--- src/rtl/sd_dat_pkg.sv ---
// Shared definitions for the SD host DAT path: FSM encoding and the CRC16-CCITT step.
package sd_dat_pkg;

  localparam logic [2:0] ST_IDLE       = 3'd0;
  localparam logic [2:0] ST_WAIT_START = 3'd1;
  localparam logic [2:0] ST_DATA       = 3'd2;
  localparam logic [2:0] ST_CRC        = 3'd3;
  localparam logic [2:0] ST_END        = 3'd4;
  localparam logic [2:0] ST_HOLD       = 3'd5;

  localparam logic [15:0] CRC16_POLY = 16'h1021;
  localparam logic [15:0] CRC16_INIT = 16'h0000;

  // One serial CRC16 step, bits fed in line order.
  function automatic logic [15:0] crc16_step(input logic [15:0] c, input logic b);
    logic fb;
    fb = c[15] ^ b;
    return {c[14:0], 1'b0} ^ (fb ? CRC16_POLY : 16'h0000);
  endfunction

endpackage

--- src/rtl/sd_crc16_serial.sv ---
// Bit-serial CRC16-CCITT accumulator; shared between the DAT RX and TX paths.
module sd_crc16_serial
  import sd_dat_pkg::*;
(
  input  logic        clk,
  input  logic        reset,
  input  logic        clear,
  input  logic        shift_en,
  input  logic        in,
  output logic [15:0] crc
);

  logic [15:0] crc_q;

  always_ff @(posedge clk or negedge reset) begin
    if (!reset)        crc_q <= CRC16_INIT;
    else if (clear)    crc_q <= CRC16_INIT;
    else if (shift_en) crc_q <= crc16_step(crc_q, in);
  end

  assign crc = crc_q;

endmodule

--- src/rtl/dat_rx_deserializer.sv ---
// DAT-line receiver: start-bit detect, LSB-first deserialize, CRC16/end-bit check,
// then hand the word and status to the DAT controller over valid/ready.
module dat_rx_deserializer
  import sd_dat_pkg::*;
#(
  parameter int BITS         = 32,
  parameter int BITS_COUNTER = 6,
  parameter int TIMEOUT      = 1024,
  parameter int TO_WIDTH     = 11
) (
  input  logic            clk,
  input  logic            reset,
  input  logic            enable,
  input  logic            in,
  input  logic            ready,
  output logic [BITS-1:0] data,
  output logic            valid,
  output logic            crc_err,
  output logic            end_err,
  output logic            timeout,
  output logic            complete
);

  localparam logic [BITS_COUNTER-1:0] DATA_LAST = BITS_COUNTER'(BITS - 1);
  localparam logic [BITS_COUNTER-1:0] CRC_LAST  = BITS_COUNTER'(15);
  localparam logic [TO_WIDTH-1:0]     TO_LAST   = TO_WIDTH'(TIMEOUT - 1);

  logic [2:0]              state_q, state_d;
  logic [BITS_COUNTER-1:0] cnt_q, cnt_d;
  logic [TO_WIDTH-1:0]     to_q, to_d;
  logic [BITS-1:0]         data_q, data_d;
  logic [15:0]             rx_crc_q, rx_crc_d;
  logic                    valid_q, valid_d;
  logic                    crc_err_q, crc_err_d;
  logic                    end_err_q, end_err_d;
  logic                    to_flag_q, to_flag_d;
  logic                    crc_clear, crc_shift;
  logic [15:0]             crc;
  logic                    hs;

  sd_crc16_serial u_crc (
    .clk      (clk),
    .reset    (reset),
    .clear    (crc_clear),
    .shift_en (crc_shift),
    .in       (in),
    .crc      (crc)
  );

  assign hs = valid_q & ready;

  always_comb begin
    state_d   = state_q;
    cnt_d     = cnt_q;
    to_d      = to_q;
    data_d    = data_q;
    rx_crc_d  = rx_crc_q;
    valid_d   = valid_q;
    crc_err_d = crc_err_q;
    end_err_d = end_err_q;
    to_flag_d = to_flag_q;
    crc_clear = 1'b0;
    crc_shift = 1'b0;
    case (state_q)
      ST_IDLE: begin
        cnt_d = '0;
        to_d  = '0;
        if (enable) state_d = ST_WAIT_START;
      end
      ST_WAIT_START: begin
        if (!enable) begin
          state_d = ST_IDLE;
          to_d    = '0;
        end else if (!in) begin
          state_d   = ST_DATA;
          cnt_d     = '0;
          to_d      = '0;
          rx_crc_d  = CRC16_INIT;
          crc_clear = 1'b1;
        end else if (to_q >= TO_LAST) begin
          state_d   = ST_HOLD;
          to_d      = '0;
          data_d    = '0;
          valid_d   = 1'b1;
          to_flag_d = 1'b1;
        end else begin
          to_d = to_q + 1'b1;
        end
      end
      ST_DATA: begin
        if (!enable) begin
          state_d = ST_IDLE;
          cnt_d   = '0;
        end else begin
          // Shift right so the first bit received lands in data[0] after BITS bits.
          data_d    = {in, data_q[BITS-1:1]};
          crc_shift = 1'b1;
          if (cnt_q >= DATA_LAST) begin
            state_d = ST_CRC;
            cnt_d   = '0;
          end else begin
            cnt_d = cnt_q + 1'b1;
          end
        end
      end
      ST_CRC: begin
        if (!enable) begin
          state_d = ST_IDLE;
          cnt_d   = '0;
        end else begin
          rx_crc_d = {rx_crc_q[14:0], in};
          if (cnt_q >= CRC_LAST) begin
            state_d = ST_END;
            cnt_d   = '0;
          end else begin
            cnt_d = cnt_q + 1'b1;
          end
        end
      end
      ST_END: begin
        if (!enable) begin
          state_d = ST_IDLE;
        end else begin
          end_err_d = ~in;
          crc_err_d = (rx_crc_q != crc);
          valid_d   = 1'b1;
          state_d   = ST_HOLD;
        end
      end
      ST_HOLD: begin
        // enable is deliberately ignored until the word has been taken.
        if (hs) begin
          valid_d   = 1'b0;
          crc_err_d = 1'b0;
          end_err_d = 1'b0;
          to_flag_d = 1'b0;
          state_d   = enable ? ST_WAIT_START : ST_IDLE;
        end
      end
      default: state_d = ST_IDLE;
    endcase
  end

  always_ff @(posedge clk or negedge reset) begin
    if (!reset) begin
      state_q   <= ST_IDLE;
      cnt_q     <= '0;
      to_q      <= '0;
      data_q    <= '0;
      rx_crc_q  <= CRC16_INIT;
      valid_q   <= 1'b0;
      crc_err_q <= 1'b0;
      end_err_q <= 1'b0;
      to_flag_q <= 1'b0;
    end else begin
      state_q   <= state_d;
      cnt_q     <= cnt_d;
      to_q      <= to_d;
      data_q    <= data_d;
      rx_crc_q  <= rx_crc_d;
      valid_q   <= valid_d;
      crc_err_q <= crc_err_d;
      end_err_q <= end_err_d;
      to_flag_q <= to_flag_d;
    end
  end

  assign data     = data_q;
  assign valid    = valid_q;
  assign crc_err  = crc_err_q;
  assign end_err  = end_err_q;
  assign timeout  = to_flag_q;
  assign complete = hs;

endmodule

--- config.mk ---
export PLATFORM = ihp-sg13g2
export DESIGN_NAME = dat_rx_deserializer
export DESIGN_NICKNAME = d
export VERILOG_FILES = /design/src/rtl/sd_dat_pkg.sv /design/src/rtl/sd_crc16_serial.sv /design/src/rtl/dat_rx_deserializer.sv
export SDC_FILE = /design/constraint.sdc
export NUM_CORES = 1
export LEC_CHECK = 0
export BUFFER_PORTS_ARGS = -buffer_cell sg13g2_buf_4
export CAP_MARGIN = 20
export CORE_MARGIN = 24
export CORE_UTILIZATION = 54
export DETAILED_ROUTE_END_ITERATION = 10
export PLACE_DENSITY = 0.83
export SYNTH_ARGS = -nofsm -noshare
export SYNTH_HDL_FRONTEND = slang
export SYNTH_SLANG_ARGS = --single-unit
--- constraint.sdc ---
create_clock -name clk -period 1.1 [get_ports clk]
set_clock_uncertainty 0.05 [all_clocks]
set_input_delay 0 -clock clk [delete_from_list [all_inputs] [get_ports clk]]
set_output_delay 0 -clock clk [all_outputs]
set_load 0.02 [all_outputs]
--- ihp-sg13g2_excerpts/config.mk ---
# Some lines of ihp-sg13g2/config.mk
# The design's config.mk overrides what is set with ?=.
export DONT_USE_CELLS += \
sg13g2_lgcp_1 \
sg13g2_sighold \
sg13g2_slgcp_1 \
sg13g2_dfrbp_2
export IO_PLACER_V ?= Metal2
export IO_PLACER_H ?= Metal3
export MIN_ROUTING_LAYER    ?= Metal2
export MAX_ROUTING_LAYER    ?= Metal5
--- ihp-sg13g2_excerpts/tech.lef ---
# Some lines of ihp-sg13g2/lef/sg13g2_tech.lef
LAYER Metal2
  TYPE ROUTING ;
  DIRECTION VERTICAL ;
  PITCH 0.48 ;
  WIDTH 0.20 ;
END Metal2
LAYER Metal3
  TYPE ROUTING ;
  DIRECTION HORIZONTAL ;
  PITCH 0.42 ;
  WIDTH 0.20 ;
END Metal3
LAYER Metal4
  TYPE ROUTING ;
  DIRECTION VERTICAL ;
  PITCH 0.48 ;
  WIDTH 0.20 ;
END Metal4
LAYER Metal5
  TYPE ROUTING ;
  DIRECTION HORIZONTAL ;
  PITCH 0.42 ;
  WIDTH 0.20 ;
END Metal5
# Some lines of ihp-sg13g2/lef/sg13g2_stdcell.lef
SITE CoreSite
  CLASS CORE ;
  SIZE 0.48 BY 3.78 ;
END CoreSite
--- ihp-sg13g2_excerpts/setRC.tcl ---
# Some lines of ihp-sg13g2/setRC.tcl
# kohm/um and pF/um, for estimates until the routed wires are extracted.
set_layer_rc -layer Metal2 -resistance 2.53519E-03 -capacitance 1.69121E-04
set_layer_rc -layer Metal3 -resistance 1.54329E-03 -capacitance 1.82832E-04
set_layer_rc -layer Metal4 -resistance 6.31424E-04 -capacitance 1.66454E-04
set_layer_rc -layer Metal5 -resistance 6.84051E-04 -capacitance 8.57431E-05
set_wire_rc -signal -resistance 2.07259E-03 -capacitance 1.73072E-04
set_wire_rc -clock -resistance 2.48603E-03 -capacitance 1.44812E-04
--- ihp-sg13g2_excerpts/cells.lib ---
/* An excerpt, not the whole library; the values are those that the flow read. Cells: for some kinds
   of gate, the type with the most total area after synthesis (run 1). It also covers part of the
   worst setup path after synthesis (run 1). Delay tables are given for some arcs of that path.
   Further tables are examples, with their first few index points only. Other cells, attributes and
   tables are omitted. */
/* ihp-sg13g2/lib/sg13g2_stdcell_typ_1p20V_25C.lib */
library (sg13g2_stdcell_typ_1p20V_25C) {
  delay_model : table_lookup;
  capacitive_load_unit (1,pf);
  leakage_power_unit : "1pW";
  time_unit : "1ns";
  voltage_unit : "1V";
  nom_temperature : 25;
  nom_voltage : 1.2;
  operating_conditions (sg13g2_stdcell_typ_1p20V_25C) {
    process : 1;
    temperature : 25;
    voltage : 1.2;
  }
  power_lut_template (POWER_7x7ds1) {
    variable_1 : input_transition_time;
    variable_2 : total_output_net_capacitance;
  }
  lu_table_template (TIMING_DELAY_7x7ds1) {
    variable_1 : input_net_transition;
    variable_2 : total_output_net_capacitance;
  }
  power_lut_template (passive_POWER_7x1ds1) {
    variable_1 : input_transition_time;
  }
  cell (sg13g2_a22oi_1) {
    area : 10.8486;
    cell_leakage_power : 138.865;
    pin (Y) {
      direction : "output";
      function : "!((A1*A2)+(B1*B2))";
    }
    pin (A1) {
      direction : "input";
      capacitance : 0.00310361;
      rise_capacitance : 0.00308057;
      fall_capacitance : 0.00312665;
    }
    pin (A2) {
      direction : "input";
      capacitance : 0.00309569;
      rise_capacitance : 0.00314706;
      fall_capacitance : 0.00304433;
    }
    pin (B1) {
      direction : "input";
      capacitance : 0.00303787;
      rise_capacitance : 0.00317505;
      fall_capacitance : 0.0029007;
    }
    pin (B2) {
      direction : "input";
      capacitance : 0.00301539;
      rise_capacitance : 0.00307879;
      fall_capacitance : 0.002952;
    }
  }
  cell (sg13g2_buf_4) {
    area : 14.5152;
    pin (X) {
      direction : "output";
      function : "A";
      timing () {
        related_pin : "A";
        timing_sense : positive_unate;
        timing_type : combinational;
        cell_fall (TIMING_DELAY_7x7ds1) {
          index_1 ("0.0186, 0.0966, 0.174, 0.3294, 0.6408, 1.263, 2.5074");
          index_2 ("0.001, 0.0936, 0.156, 0.2592, 0.432, 0.72, 1.2");
          values ( \
            "0.0624446, 0.126646, 0.162059, 0.219971, 0.3164, 0.47678, 0.744084", \
            "0.0998451, 0.165055, 0.200625, 0.258456, 0.354944, 0.515315, 0.782426", \
            "0.124525, 0.191821, 0.227359, 0.285247, 0.381483, 0.541902, 0.809068", \
            "0.159644, 0.231784, 0.267445, 0.325087, 0.421314, 0.581694, 0.848629", \
            "0.206049, 0.287523, 0.324136, 0.381138, 0.476863, 0.636349, 0.903047", \
            "0.260422, 0.356317, 0.393672, 0.451581, 0.546171, 0.704788, 0.970741", \
            "0.316414, 0.433542, 0.476436, 0.536923, 0.632485, 0.792146, 1.05667" \
          );
        }
      }
    }
    pin (A) {
      direction : "input";
      capacitance : 0.00370215;
      rise_capacitance : 0.0038592;
      fall_capacitance : 0.00354511;
    }
  }
  cell (sg13g2_dfrbpq_1) {
    area : 48.9888;
    cell_leakage_power : 510.516;
    pin (Q) {
      direction : "output";
      function : "IQ";
      timing () {
        related_pin : "CLK";
        timing_sense : non_unate;
        timing_type : rising_edge;
        cell_rise (TIMING_DELAY_7x7ds1) {
          index_1 ("0.0186, 0.0966, 0.174, 0.3294, 0.6408, 1.263, 2.5074");
          index_2 ("0.001, 0.0234, 0.039, 0.0648, 0.108, 0.18, 0.3");
          values ( \
            "0.156312, 0.221556, 0.264872, 0.336742, 0.456284, 0.655461, 0.98727", \
            "0.193883, 0.259702, 0.303134, 0.374646, 0.494267, 0.693571, 1.02603", \
            "0.219552, 0.28525, 0.328671, 0.400172, 0.519756, 0.718981, 1.05283", \
            "0.258003, 0.323679, 0.367198, 0.438686, 0.558207, 0.75734, 1.0894", \
            "0.313349, 0.378983, 0.422406, 0.494019, 0.613563, 0.812697, 1.14462", \
            "0.389671, 0.455303, 0.498808, 0.570266, 0.689911, 0.889149, 1.22102", \
            "0.492522, 0.55849, 0.601935, 0.673454, 0.793027, 0.992345, 1.32417" \
          );
        }
      }
    }
    pin (CLK) {
      direction : "input";
      capacitance : 0.00276968;
      rise_capacitance : 0.00296935;
      fall_capacitance : 0.00253673;
      internal_power () {
        rise_power (passive_POWER_7x1ds1) {
          index_1 ("0.0186, 0.0966, 0.174");
          values ( \
            "0.0110468, 0.0106605, 0.0106869" \
          );
        }
      }
    }
    pin (D) {
      direction : "input";
      capacitance : 0.00141962;
      rise_capacitance : 0.00140953;
      fall_capacitance : 0.00142972;
    }
    pin (RESET_B) {
      direction : "input";
      capacitance : 0.00508666;
      rise_capacitance : 0.00509659;
      fall_capacitance : 0.00507838;
    }
    ff (IQ,IQN) {
      clear : "RESET_B'";
      clocked_on : "CLK";
      next_state : "D";
    }
  }
  cell (sg13g2_nand2_1) {
    area : 7.2576;
    cell_leakage_power : 81.2456;
    pin (Y) {
      direction : "output";
      function : "!(A*B)";
    }
    pin (A) {
      direction : "input";
      capacitance : 0.00288593;
      rise_capacitance : 0.00292764;
      fall_capacitance : 0.00284422;
    }
    pin (B) {
      direction : "input";
      capacitance : 0.00297812;
      rise_capacitance : 0.00309603;
      fall_capacitance : 0.0028602;
    }
  }
  cell (sg13g2_nor2_2) {
    area : 10.8864;
    pin (Y) {
      direction : "output";
      function : "!(A+B)";
      timing () {
        related_pin : "A";
        timing_sense : negative_unate;
        timing_type : combinational;
        cell_rise (TIMING_DELAY_7x7ds1) {
          index_1 ("0.0186, 0.0966, 0.174, 0.3294, 0.6408, 1.263, 2.5074");
          index_2 ("0.001, 0.0234, 0.039, 0.0648, 0.108, 0.18, 0.3");
          values ( \
            "0.0393946, 0.106203, 0.15156, 0.226241, 0.351065, 0.55913, 0.905332", \
            "0.0627281, 0.136898, 0.183051, 0.258155, 0.383367, 0.591488, 0.938075", \
            "0.0745904, 0.16073, 0.209575, 0.286174, 0.411712, 0.620061, 0.966714", \
            "0.0886413, 0.198483, 0.254663, 0.338018, 0.468399, 0.678387, 1.02547", \
            "0.103554, 0.253653, 0.325128, 0.424193, 0.570256, 0.792368, 1.14477", \
            "0.12346, 0.326083, 0.422011, 0.551189, 0.728166, 0.984079, 1.36435", \
            "0.151259, 0.4223, 0.551574, 0.725507, 0.961217, 1.27751, 1.72753" \
          );
        }
      }
    }
    pin (A) {
      direction : "input";
      capacitance : 0.00580332;
      rise_capacitance : 0.0057576;
      fall_capacitance : 0.00584904;
    }
    pin (B) {
      direction : "input";
      capacitance : 0.00560432;
      rise_capacitance : 0.00575112;
      fall_capacitance : 0.00545751;
    }
  }
  cell (sg13g2_o21ai_1) {
    area : 9.072;
    cell_leakage_power : 126.64;
    pin (Y) {
      direction : "output";
      function : "!((A1+A2)*B1)";
      internal_power () {
        related_pin : "B1";
        rise_power (POWER_7x7ds1) {
          index_1 ("0.0186, 0.0966");
          index_2 ("0.001, 0.0234");
          values ( \
            "0.00172614, 0.00224959", \
            "0.00156982, 0.00200902" \
          );
        }
      }
    }
    pin (A1) {
      direction : "input";
      capacitance : 0.00337155;
      rise_capacitance : 0.00346418;
      fall_capacitance : 0.00327892;
    }
    pin (A2) {
      direction : "input";
      capacitance : 0.0033406;
      rise_capacitance : 0.00352754;
      fall_capacitance : 0.00315366;
    }
    pin (B1) {
      direction : "input";
      capacitance : 0.00320963;
      rise_capacitance : 0.00329962;
      fall_capacitance : 0.00311964;
    }
  }
}
==> The excerpt's cells in the synthesized netlist (run 1) <==
{ "synth_cells_by_type": {"columns": ["cell", "n", "area_um2"], "rows": [
  ["dfrbpq_1", 86, 4213.0],
  ["o21ai_1", 93, 843.7],
  ["nand2_1", 92, 667.7],
  ["a22oi_1", 47, 509.9],
  ["buf_4", 10, 145.2],
  ["nor2_2", 2, 21.8],
  ["types not in the excerpt (32)", 226, 2298.8],
  ["all cells", 556, 8700.1]
]} }

==> Cell delays on the worst setup path before layout (run 1) <==
No wires, ideal clock.
{ "synth_path_start": {"path_type": "register -> register", "launch_clk_at_ns": 0.0000} }
{ "synth_arcs": {"columns": ["cell", "arc", "edge_in_out", "in_slew_ns", "load_cap_pF", "arc_delay_ns", "out_arrival_ns"], "rows": [
  ["dfrbpq_1", "CLK to Q", "rise to rise", 0.0000, 0.0087, 0.1698, 0.1698],
  ["buf_8", "A to X", "rise to rise", 0.0467, 0.0212, 0.0774, 0.2472],
  ["and3_2", "B to X", "rise to rise", 0.0254, 0.0119, 0.1451, 0.3923],
  ["nand4_1", "B to Y", "rise to fall", 0.0514, 0.0036, 0.1026, 0.4950],
  ["buf_4", "A to X", "fall to fall", 0.0839, 0.0271, 0.1121, 0.6071],
  ["nor2_2", "A to Y", "fall to rise", 0.0372, 0.0261, 0.1215, 0.7286],
  ["buf_8", "A to X", "rise to rise", 0.1288, 0.0346, 0.1174, 0.8460],
  ["o21ai_1", "A1 to Y", "rise to fall", 0.0354, 0.0014, 0.0540, 0.9000]
]} }
{ "synth_capture": {"t_arrival_ns": 0.9000, "t_required_ns": 0.9280, "setup_slack_ns": 0.0280} }

==> impl_metrics.toml, run 1 <==
[status]
status = "finished, violations left"
violations = "max-fanout violations, negative setup slack"

[route]
route.detailed.drc = 0
metal3_length_um = 6810
routed_wl_um = 16500
wl_metal4_um = 629
wl_per_cell_um = 23.5
wl_metal2_um = 9060
drt_iter0_drc = 355
detail-route-antenna-nets = 0
num_vias = 4398
routed_via_density = 6.26
first_pass_iters = 4

[sta]
slew_violations = 0
worst_pin_slew_ns = 0.219
drv_fanout = 1
rsz0062_at_grt = "true"
hold_viol = 0
whs_ns = 0.192
relSlewSlack_pct = 91.3
setup_violations = 36
min_period_ns = 1.13
timing.final.ws_setup_ns = -0.0345
fin_crit_sh_pct = 103
fmax_mhz = 881
finalSetupTns_ns = -0.589

[cells_and_area]
diodes = 0
area_growth_pct = 20.2
nets = 700
post-route-util_pct = 68.3
fin_area_sq_mm = 0.0105
fin_cells = 703
drive_gt1_share_pct = 18.5

[critical_path]
rrSetupSlack_ns = -0.03
crit_arrival_ns = 1.30
worst-path-max-fanout = 8
r2r-end = "data[2]$_DFFE_PN0P_"
r2r_cells = 6
r2r-start = "state_q[0]$_DFFE_PN0P_"
startpoint = "state_q[0]$_DFFE_PN0P_"
critPathRequiredTime_ns = 1.27
end_kind = "register"
crit_type = "register to register"
critPathLaunchType = "register"
endpoint = "data[2]$_DFFE_PN0P_"

[placed_design]
dp_slack_ns = -0.0575
place.port_buffers = 41
placedCellCount = 652
dpl_cell_area_sq_mm = 0.00963
gp_congestion = 0.525
hpwl_um = 12200

[logic_synthesis]
synth_top_area_cell = "dfrbpq_1"
synth_compound_area_share_pct = 17.7
yosys.area.top_type_share_pct = 48.4
synthSimpleGateAreaFrac_pct = 20.4
synth_warnings = 1
synth_fp_nets = 561
yosysUniqueCellTypes = 38
postSynthAreaPerCell_sq_um = 15.7
synth_area_leaders = "dfrbpq_1 48%, o21ai_1 9.7%, nand2_1 7.7%, a22oi_1 5.9%, nand2b_1 3.5%"
syn_area_sq_mm = 0.00870
synthMuxAreaShare_pct = 0.626
synth_xor_area_share_pct = 4.00
seq_area_frac_synth_pct = 48.4
synth_comb_area_leader = "simple AND/OR/NAND/NOR gates"
netlist_instances = 556
synth-seq-cells = 86

[cts]
path_clk_slew_ns = 0.04
cts_root_buf = "buf_4"
clk_latency_ns = 0.34
htree_levels = 4
cts_tree = "built"
clockBufferDepth = 2
numCtsBuffers = 17
cts_sinks = 86

[grt]
grt_use_metal3_pct = 10.5
grt_pass1_vias = 4144
grt_use_total_pct = 7.13
grt_antenna_before_repair = 0
use_metal2_pct = 18.9
gr-usage-metal4_pct = 0
grt_overflow = 0
grt-busiest-layer = "Metal2"
grt_max_degree = 17
grt_pass1_wl_um = 26100

[floorplanning]
die_w_um = 175
coreArea_sq_mm = 0.0153
io_pins = 42
row_count = 32
tapCellCount = 0
die_height_um = 175
dieArea_sq_mm = 0.0306
start_util_pct = 56.8

[power_and_ir_drop]
p_per_area_mw_per_mm2 = 1070
finalPower_mw = 11.2
p_leak_nw = 383
ir_drop_uv = 25200

[run]
maxCapViolCount = 0

[min_path]
hold_class = "input pin to async pin"
[power breakdown]
part	switching, mW	internal (mW)
combinational	2.11	1.74
clock	0.795	1.12
sequential	0.432	4.99
[per-layer routing]
metal	vias up	part of all wire, %
Metal3	140	41
Metal1	2251	-
Metal4	2	3.8
Metal2	2005	55
Metal5	-	0.067
[cells in the mapped netlist]
| master | count |
|---|---|
| and3_1 | 1 |
| nor2b_2 | 2 |
| or3_1 | 1 |
| dfrbpq_1 | 86 |
| inv_2 | 2 |
| xor2_1 | 3 |
| a21o_1 | 7 |
| nand2b_1 | 34 |
| a221oi_1 | 3 |
| inv_1 | 34 |
| or4_1 | 1 |
| mux2_1 | 3 |
| a22oi_1 | 47 |
| nor4_1 | 7 |
| dlygate4sd1_1 | 5 |
| nor2_2 | 2 |
| buf_8 | 7 |
| and4_1 | 2 |
| or2_1 | 4 |
| and3_2 | 1 |
| nor2b_1 | 3 |
| a21oi_1 | 3 |
| buf_2 | 10 |
| buf_1 | 13 |
| a21oi_2 | 2 |
| nor3_1 | 5 |
| buf_4 | 10 |
| nand3b_1 | 1 |
| nand3_1 | 15 |
| nand2b_2 | 1 |
| xnor2_1 | 21 |
| nor2_1 | 18 |
| nand4_1 | 9 |
| nor4_2 | 1 |
| o21ai_1 | 93 |
| and2_1 | 6 |
| nand2_1 | 92 |
| nor3_2 | 1 |
[area by class of cell]
type | count | area, sq um
Sequential cell | 86 | 4220
Fill cell | 710 | 4860
Inverter | 36 | 200
Clock inverter | 10 | 54.4
Timing Repair Buffer | 165 | 1810
Clock buffer | 17 | 392
Multi-Input combinational cell | 389 | 3790
[worst max-delay path: stages (launching register included)]
cell,delay (ns)
dfrbpq_2,0.21
buf_1,0.17
nand2_1,0.19
nor2_2,0.12
buf_8,0.12
buf_8,0.08
o21ai_1,0.07
[repair_timing]
item,in CTS,in global routing
setup endpoints to repair,19,81
pin swaps,4,28
hold endpoints to repair,19,0
setup buffers,6,14
hold buffers,4,0
gates resized for setup,6,30
[registers in the layout (all words and copies together), names as in the netlist]
signal,count
data,32
cnt_q,5
end_err,1
valid,1
to_q,10
u_crc.crc,16
timeout,1
crc_err,1
rx_crc_q,16
state_q,3
[placed cells by master, fill, tap and decap left out, drive strengths merged]
cell type and instances:
nand4 9, nor2 20, xnor2 21, dfrbpq 86
buf 178, xor2 3, or3 1, a221oi 3
a21o 7, nand3 15, a21oi 5, inv 46
and3 2, a22oi 47, o21ai 93, nor4 8
nand3b 1, nand2b 35, nor2b 5, dlygate4sd3 4
and4 2, or4 1, or2 4, mux2 3
nor3 6, and2 6, nand2 92
[worst min path at each step]
stage / to / slack, ns
global placement: end_err$_DFFE_PN0P_ / 0.14
floorplan: cnt_q[0]$_DFFE_PN0P_ / 0.05
detailed placement: end_err$_DFFE_PN0P_ / 0.16
CTS: end_err$_DFFE_PN0P_ / 0.17
global route: u_crc.crc[7]$_DFFE_PN0P_ / 0.17
finish: u_crc.crc[7]$_DFFE_PN0P_ / 0.19
[logic make-up (layout without fill, tap and decap cells)]
| group | count (synthesis) | count (layout) |
|---|---|---|
| buf+inv | 81 | 228 |
| simple gates | 207 | 207 |
| xor+xnor | 24 | 24 |
| flops | 86 | 86 |
| mux | 3 | 3 |
| compound gates | 155 | 155 |
Power figures use the tool's default switching activity.
==> inputs of run 2 (changes only) <==
--- a/config.mk
+++ b/config.mk
@@ -11,6 +11,7 @@
 export CORE_UTILIZATION = 54
 export DETAILED_ROUTE_END_ITERATION = 10
 export PLACE_DENSITY = 0.83
+export SKIP_LAST_GASP = 1
 export SYNTH_ARGS = -nofsm -noshare
 export SYNTH_HDL_FRONTEND = slang
 export SYNTH_SLANG_ARGS = --single-unit
==> run 2 against run 1 <==
Compared with the run above:
- hold slack improved by 0.0011 ns
- global-route usage unchanged
- critical path depth shrank 1
- flip-flop and latch count unchanged
- largest cell class unchanged
- clock power is essentially flat
- count of clock-buffer cells in the layout unchanged
- final cell count stayed put
- worst setup slack improved by 0.027 ns
- the flow still finishes with violations (max-fanout violations, negative setup slack)
- die area unchanged
- non-clock buffer count is the same
==> impl_metrics.toml, run 2 (synthesis results as in run 1) <==
[status]
status = "finished, violations left"
violations = "max-fanout violations, negative setup slack"

[floorplanning]
io_pins = 42
tapCellCount = 0
dieArea_sq_mm = 0.0306
start_util_pct = 56.8
die_w_um = 175
die_height_um = 175
row_count = 32
coreArea_sq_mm = 0.0153

[critical_path]
critPathRequiredTime_ns = 1.23
critPathLaunchType = "register"
r2r-start = "to_q[1]$_DFFE_PN0P_"
r2r-end = "state_q[2]$_DFFE_PN0P_"
crit_type = "register to register"
rrSetupSlack_ns = -0.007
r2r_cells = 5
crit_arrival_ns = 1.24
end_kind = "register"
worst-path-max-fanout = 4

[grt]
grt_pass1_vias = 4138
grt_antenna_before_repair = 0
grt_pass1_wl_um = 26100
grt_max_degree = 17
grt_use_total_pct = 7.13
grt_overflow = 0

[placed_design]
gp_congestion = 0.525
hpwl_um = 12200
dpl_cell_area_sq_mm = 0.00963
placedCellCount = 652
place.port_buffers = 41

[route]
num_vias = 4415
route.detailed.drc = 0
routed_via_density = 6.28
wl_metal4_um = 702
first_pass_iters = 5
drt_iter0_drc = 422
routed_wl_um = 16600
wl_metal2_um = 9020
metal3_length_um = 6850
detail-route-antenna-nets = 0
wl_per_cell_um = 23.6

[cts]
cts_sinks = 86
htree_levels = 4
numCtsBuffers = 17
clk_latency_ns = 0.34
path_clk_slew_ns = 0.04
cts_tree = "built"
clockBufferDepth = 2
cts_root_buf = "buf_4"

[cells_and_area]
fin_area_sq_mm = 0.0105
drive_gt1_share_pct = 18.5
fin_cells = 703
layout_common_cells = "93 x o21ai_1, 89 x nand2_1, 82 x dfrbpq_1"
largest_reg_flops = 32
nets = 700
layout_commonest_cell = "o21ai_1"
diodes = 0
area_growth_pct = 20.8

[run]
maxCapViolCount = 0

[sta]
hold_viol = 0
slew_violations = 0
timing.final.ws_setup_ns = -0.00723
whs_ns = 0.194
setup_violations = 1
fin_crit_sh_pct = 101
drv_fanout = 1
worst_pin_slew_ns = 0.216
fmax_mhz = 903
min_period_ns = 1.11
relSlewSlack_pct = 91.4
rsz0062_at_grt = "true"

[min_path]
whs_endpoint = "end_err$_DFFE_PN0P_"
min_from = "in"
min_path_cells = 3
hold_class = "input pin to register"

[power_and_ir_drop]
p_leak_nw = 386
p_per_area_mw_per_mm2 = 1070
ir_drop_uv = 22700
run 2: per-stage QoR:
stage	util (%)	worst slack [ns]	total power, mW	setup TNS, ns
2_1_floorplan	-	0.0280	7.87	0
3_3_place_gp	62.7	0.0284	8.89	0
3_5_place_dp	62.8	-0.0575	9.09	-0.142
4_1_cts	66.5	-0.0104	11.1	-0.0146
5_1_grt	68.6	-0.0523	11.8	-1.50
6_report	68.6	-0.00723	11.2	-0.00723
run 2: final cells by class:
| cell class | instances | area [sq um] |
|---|---|---|
| Multi-Input combinational cell | 389 | 3770 |
| Fill cell | 690 | 4820 |
| Sequential cell | 86 | 4220 |
| Clock buffer | 17 | 392 |
| Inverter | 36 | 200 |
| Clock inverter | 10 | 54.4 |
| Timing Repair Buffer | 165 | 1870 |
run 2: repair_timing:
action | 4_1_cts | 5_1_grt
hold buffers | 3 | 1
setup buffers | 6 | 14
gates cloned | 0 | 0
resized for setup | 5 | 35
pin swaps | 3 | 54
endpoints found under the hold margin | 19 | 1
setup endpoints to repair | 19 | 81
run 2: worst max path at each step:
stage	startpoint	to	slack, ns	depth (start not counted)
3_3_place_gp	state_q[2]$_DFFE_PN0P_	data[26]$_DFFE_PN0P_	0.03	6
3_5_place_dp	to_q[6]$_DFFE_PN0P_	data[31]$_DFFE_PN0P_	-0.06	5
5_1_grt	to_q[1]$_DFFE_PN0P_	to_q[6]$_DFFE_PN0P_	-0.05	6
2_1_floorplan	to_q[0]$_DFFE_PN0P_	data[10]$_DFFE_PN0P_	0.03	7
6_report	to_q[1]$_DFFE_PN0P_	state_q[2]$_DFFE_PN0P_	-0.007	5
4_1_cts	state_q[2]$_DFFE_PN0P_	rx_crc_q[7]$_DFFE_PN0P_	-0.01	6
run 2: where the power goes:
part | total [mW] | switching [mW] | internal, mW
logic | 3.87 | 2.12 | 1.75
registers | 5.42 | 0.435 | 4.99
clock network | 1.92 | 0.793 | 1.12
run 2: layer usage:
metal / GRT usage (%) / part of all wire (%)
Metal5: 0 / 0.34
Metal4: 0 / 4.2
Metal3: 10.5 / 41
Metal2: 18.9 / 54
run 2: worst max-delay path: stages, from the launching register on:
cell,delay (ns)
dfrbpq_1,0.19
and3_2,0.16
nand4_1,0.16
buf_2,0.15
buf_1,0.07
a221oi_1,0.16
==> inputs of run 3 (changes only) <==
--- a/config.mk
+++ b/config.mk
@@ -5,10 +5,11 @@
 export SDC_FILE = /design/constraint.sdc
 export NUM_CORES = 1
 export LEC_CHECK = 0
+export ABC_AREA = 1
 export BUFFER_PORTS_ARGS = -buffer_cell sg13g2_buf_4
 export CAP_MARGIN = 20
 export CORE_MARGIN = 24
-export CORE_UTILIZATION = 54
+export CORE_UTILIZATION = 53
 export DETAILED_ROUTE_END_ITERATION = 10
 export PLACE_DENSITY = 0.83
 export SKIP_LAST_GASP = 1
==> run 3 against run 2 <==
Compared with the run above:
- the run still ends with max-fanout violations, negative setup slack unresolved
- non-clock buffer count down 6
- combinational power decreased by 28%
- sequential share of layout area increased by 1.8 points
- critical path depth up 3
- synthesized cell count fell by 9.2%
- final area down 4.2%
- worst setup slack got worse by 0.070 ns
- largest power group unchanged
- highest routed layer is now Metal4
==> impl_metrics.toml, run 3 <==
[logic_synthesis]
synth_xor_area_share_pct = 2.18
synth_top_area_cell = "dfrbpq_1"
synth_compound_area_share_pct = 6.28
yosysUniqueCellTypes = 28
synthMuxAreaShare_pct = 0
synthSimpleGateAreaFrac_pct = 30.7
yosys.area.top_type_share_pct = 52.8
synth_comb_area_leader = "simple AND/OR/NAND/NOR gates"
synth_warnings = 1
synth-seq-cells = 86
synth_fp_nets = 510
netlist_instances = 505
postSynthAreaPerCell_sq_um = 15.8
seq_area_frac_synth_pct = 52.8
synth-main-ff-cell = "dfrbpq_1"
synth_area_leaders = "dfrbpq_1 53%, nand2_1 9.7%, o21ai_1 5.1%, nand2_2 5.0%, nand4_1 4.9%"
synth_common_cells = "107 x nand2_1, 86 x dfrbpq_1, 45 x o21ai_1"
synth_most_common_cell = "nand2_1"
syn_area_sq_mm = 0.00798

[sta]
fin_crit_sh_pct = 107
whs_ns = 0.0108
relSlewSlack_pct = 91.3
finalSetupTns_ns = -1.91
timing.final.ws_setup_ns = -0.0772
rsz0062_at_grt = "true"
min_period_ns = 1.18
hold_viol = 0
fmax_mhz = 849
setup_violations = 69
worst_pin_slew_ns = 0.218
slew_violations = 0
drv_fanout = 1

[cells_and_area]
largest_reg_flops = 32
drive_gt1_share_pct = 28.4
fin_area_sq_mm = 0.0101
fin_cells = 666
nets = 663
layout_common_cells = "93 x nand2_1, 81 x dfrbpq_1, 65 x buf_1"
area_growth_pct = 26.3
layout_commonest_cell = "nand2_1"
diodes = 0

[route]
wl_per_cell_um = 23.7
first_pass_iters = 4
route.detailed.drc = 0
detail-route-antenna-nets = 0
drt_iter0_drc = 348
routed_via_density = 5.92
routed_wl_um = 15800
num_vias = 3943

[floorplanning]
coreArea_sq_mm = 0.0143
die_w_um = 171
io_pins = 42
dieArea_sq_mm = 0.0291
start_util_pct = 55.6
tapCellCount = 0
row_count = 31
die_height_um = 171

[grt]
grt_pass1_vias = 3832
grt_max_degree = 17
grt_antenna_before_repair = 0
grt_pass1_wl_um = 24100
grt_use_total_pct = 7.18
grt_overflow = 0

[critical_path]
rrSetupSlack_ns = -0.08
worst-path-max-fanout = 8
end_kind = "register"
crit_type = "register to register"
startpoint = "state_q[2]$_DFFE_PN0P_"
r2r-end = "data[2]$_DFFE_PN0P_"
critPathRequiredTime_ns = 1.26
critPathLaunchType = "register"
r2r_cells = 8
r2r-start = "state_q[2]$_DFFE_PN0P_"
crit_arrival_ns = 1.34
endpoint = "data[2]$_DFFE_PN0P_"

[power_and_ir_drop]
p_sw_mw = 2.57
ir_drop_uv = 15100
power_frac_clock_pct = 19.8
p_seq_share_pct = 51.9
p_per_area_mw_per_mm2 = 974
sw_frac_of_total_pct = 26.2
p_int_mw = 7.24
comb_power_share_pct = 28.3
p_leak_nw = 355

[cts]
cts_sinks = 86
cts_tree = "built"
htree_levels = 4
path_clk_slew_ns = 0.04
clk_latency_ns = 0.34
clockBufferDepth = 2
numCtsBuffers = 17
cts_root_buf = "buf_4"

[placed_design]
gp_congestion = 0.541
hpwl_um = 11300
place.port_buffers = 41
dpl_cell_area_sq_mm = 0.00917
placedCellCount = 623

[run]
maxCapViolCount = 0

[status]
status = "finished, violations left"
violations = "max-fanout violations, negative setup slack"

[min_path]
hold_class = "input pin to register"
==> run 3: changes by cell type after synthesis, sizes merged, moves of 14 or more <==
cell,previous run,this run
nand4,9,36
nand2b,35,4
o21ai,93,45
nor2,20,34
buf,40,25
a22oi,47,1
nor2b,5,35
nand2,92,144
==> run 3: power groups by stage <==
stage / registers, mW / logic, mW / clock network (mW)
final: 5.09 / 2.78 / 1.94
after global routing: 5.12 / 3.04 / 2.10
after CTS: 5.07 / 2.41 / 1.96
after detailed placement: 5.12 / 2.30 / 0
after global placement: 5.10 / 2.21 / 0
after floorplan: 5.10 / 1.49 / 0
==> run 3: cells by family after synthesis <==
group           after synthesis
xor+xnor                     12
simple gates                280
buf+inv                      73
flops                        86
compound gates               54
==> run 3: layer usage <==
layer | track usage [%] | vias to the layer above | routed length, um
Metal1 | - | 2013 | -
Metal2 | 18.9 | 1770 | 8420
Metal3 | 10.6 | 160 | 6490
Metal4 | 0.202 | 0 | 856
Metal5 | 0 | - | 0
==> run 3: worst min-delay path by stage <==
stage,cells past startpoint,to,start,slack [ns]
after global placement,2,end_err$_DFFE_PN0P_,in,0.14
after global routing,6,state_q[2]$_DFFE_PN0P_,ready,0.05
after CTS,6,state_q[2]$_DFFE_PN0P_,ready,0.007
after detailed placement,2,end_err$_DFFE_PN0P_,in,0.14
final,6,state_q[2]$_DFFE_PN0P_,ready,0.01
after floorplan,1,end_err$_DFFE_PN0P_,in,0.03
==> run 3: area by class of cell <==
class | count | area [sq um]
Clock buffer | 17 | 392
Clock inverter | 10 | 54.4
Fill cell | 590 | 4270
Inverter | 48 | 287
Multi-Input combinational cell | 346 | 3220
Sequential cell | 86 | 4220
Timing Repair Buffer | 159 | 1900
==> run 3: timing repair <==
item                                    CTS  global route
gates resized for setup                  18            46
hold endpoints to repair                 19             0
setup buffers                             5             9
pin swaps                                 7            17
endpoints found under the setup margin   78            86
hold buffers                              3             0
==> run 3: critical path, cell delays in order (launching register included) <==
cell,delay (ns)
dfrbpq_2,0.20
inv_2,0.05
nand3_1,0.09
buf_1,0.10
a21oi_2,0.10
buf_8,0.11
buf_1,0.11
nand4_1,0.16
nand2_1,0.08
==> run 3: per-stage QoR <==
| step | util (%) | worst slack (ns) | total power [mW] |
|---|---|---|---|
| after global routing | 70.2 | -0.149 | 10.3 |
| after floorplan | - | -0.0295 | 6.59 |
| after global placement | 64.0 | -0.0407 | 7.31 |
| final | 70.2 | -0.0772 | 9.81 |
| after detailed placement | 64.0 | -0.106 | 7.42 |
| after CTS | 68.1 | -0.0103 | 9.45 |
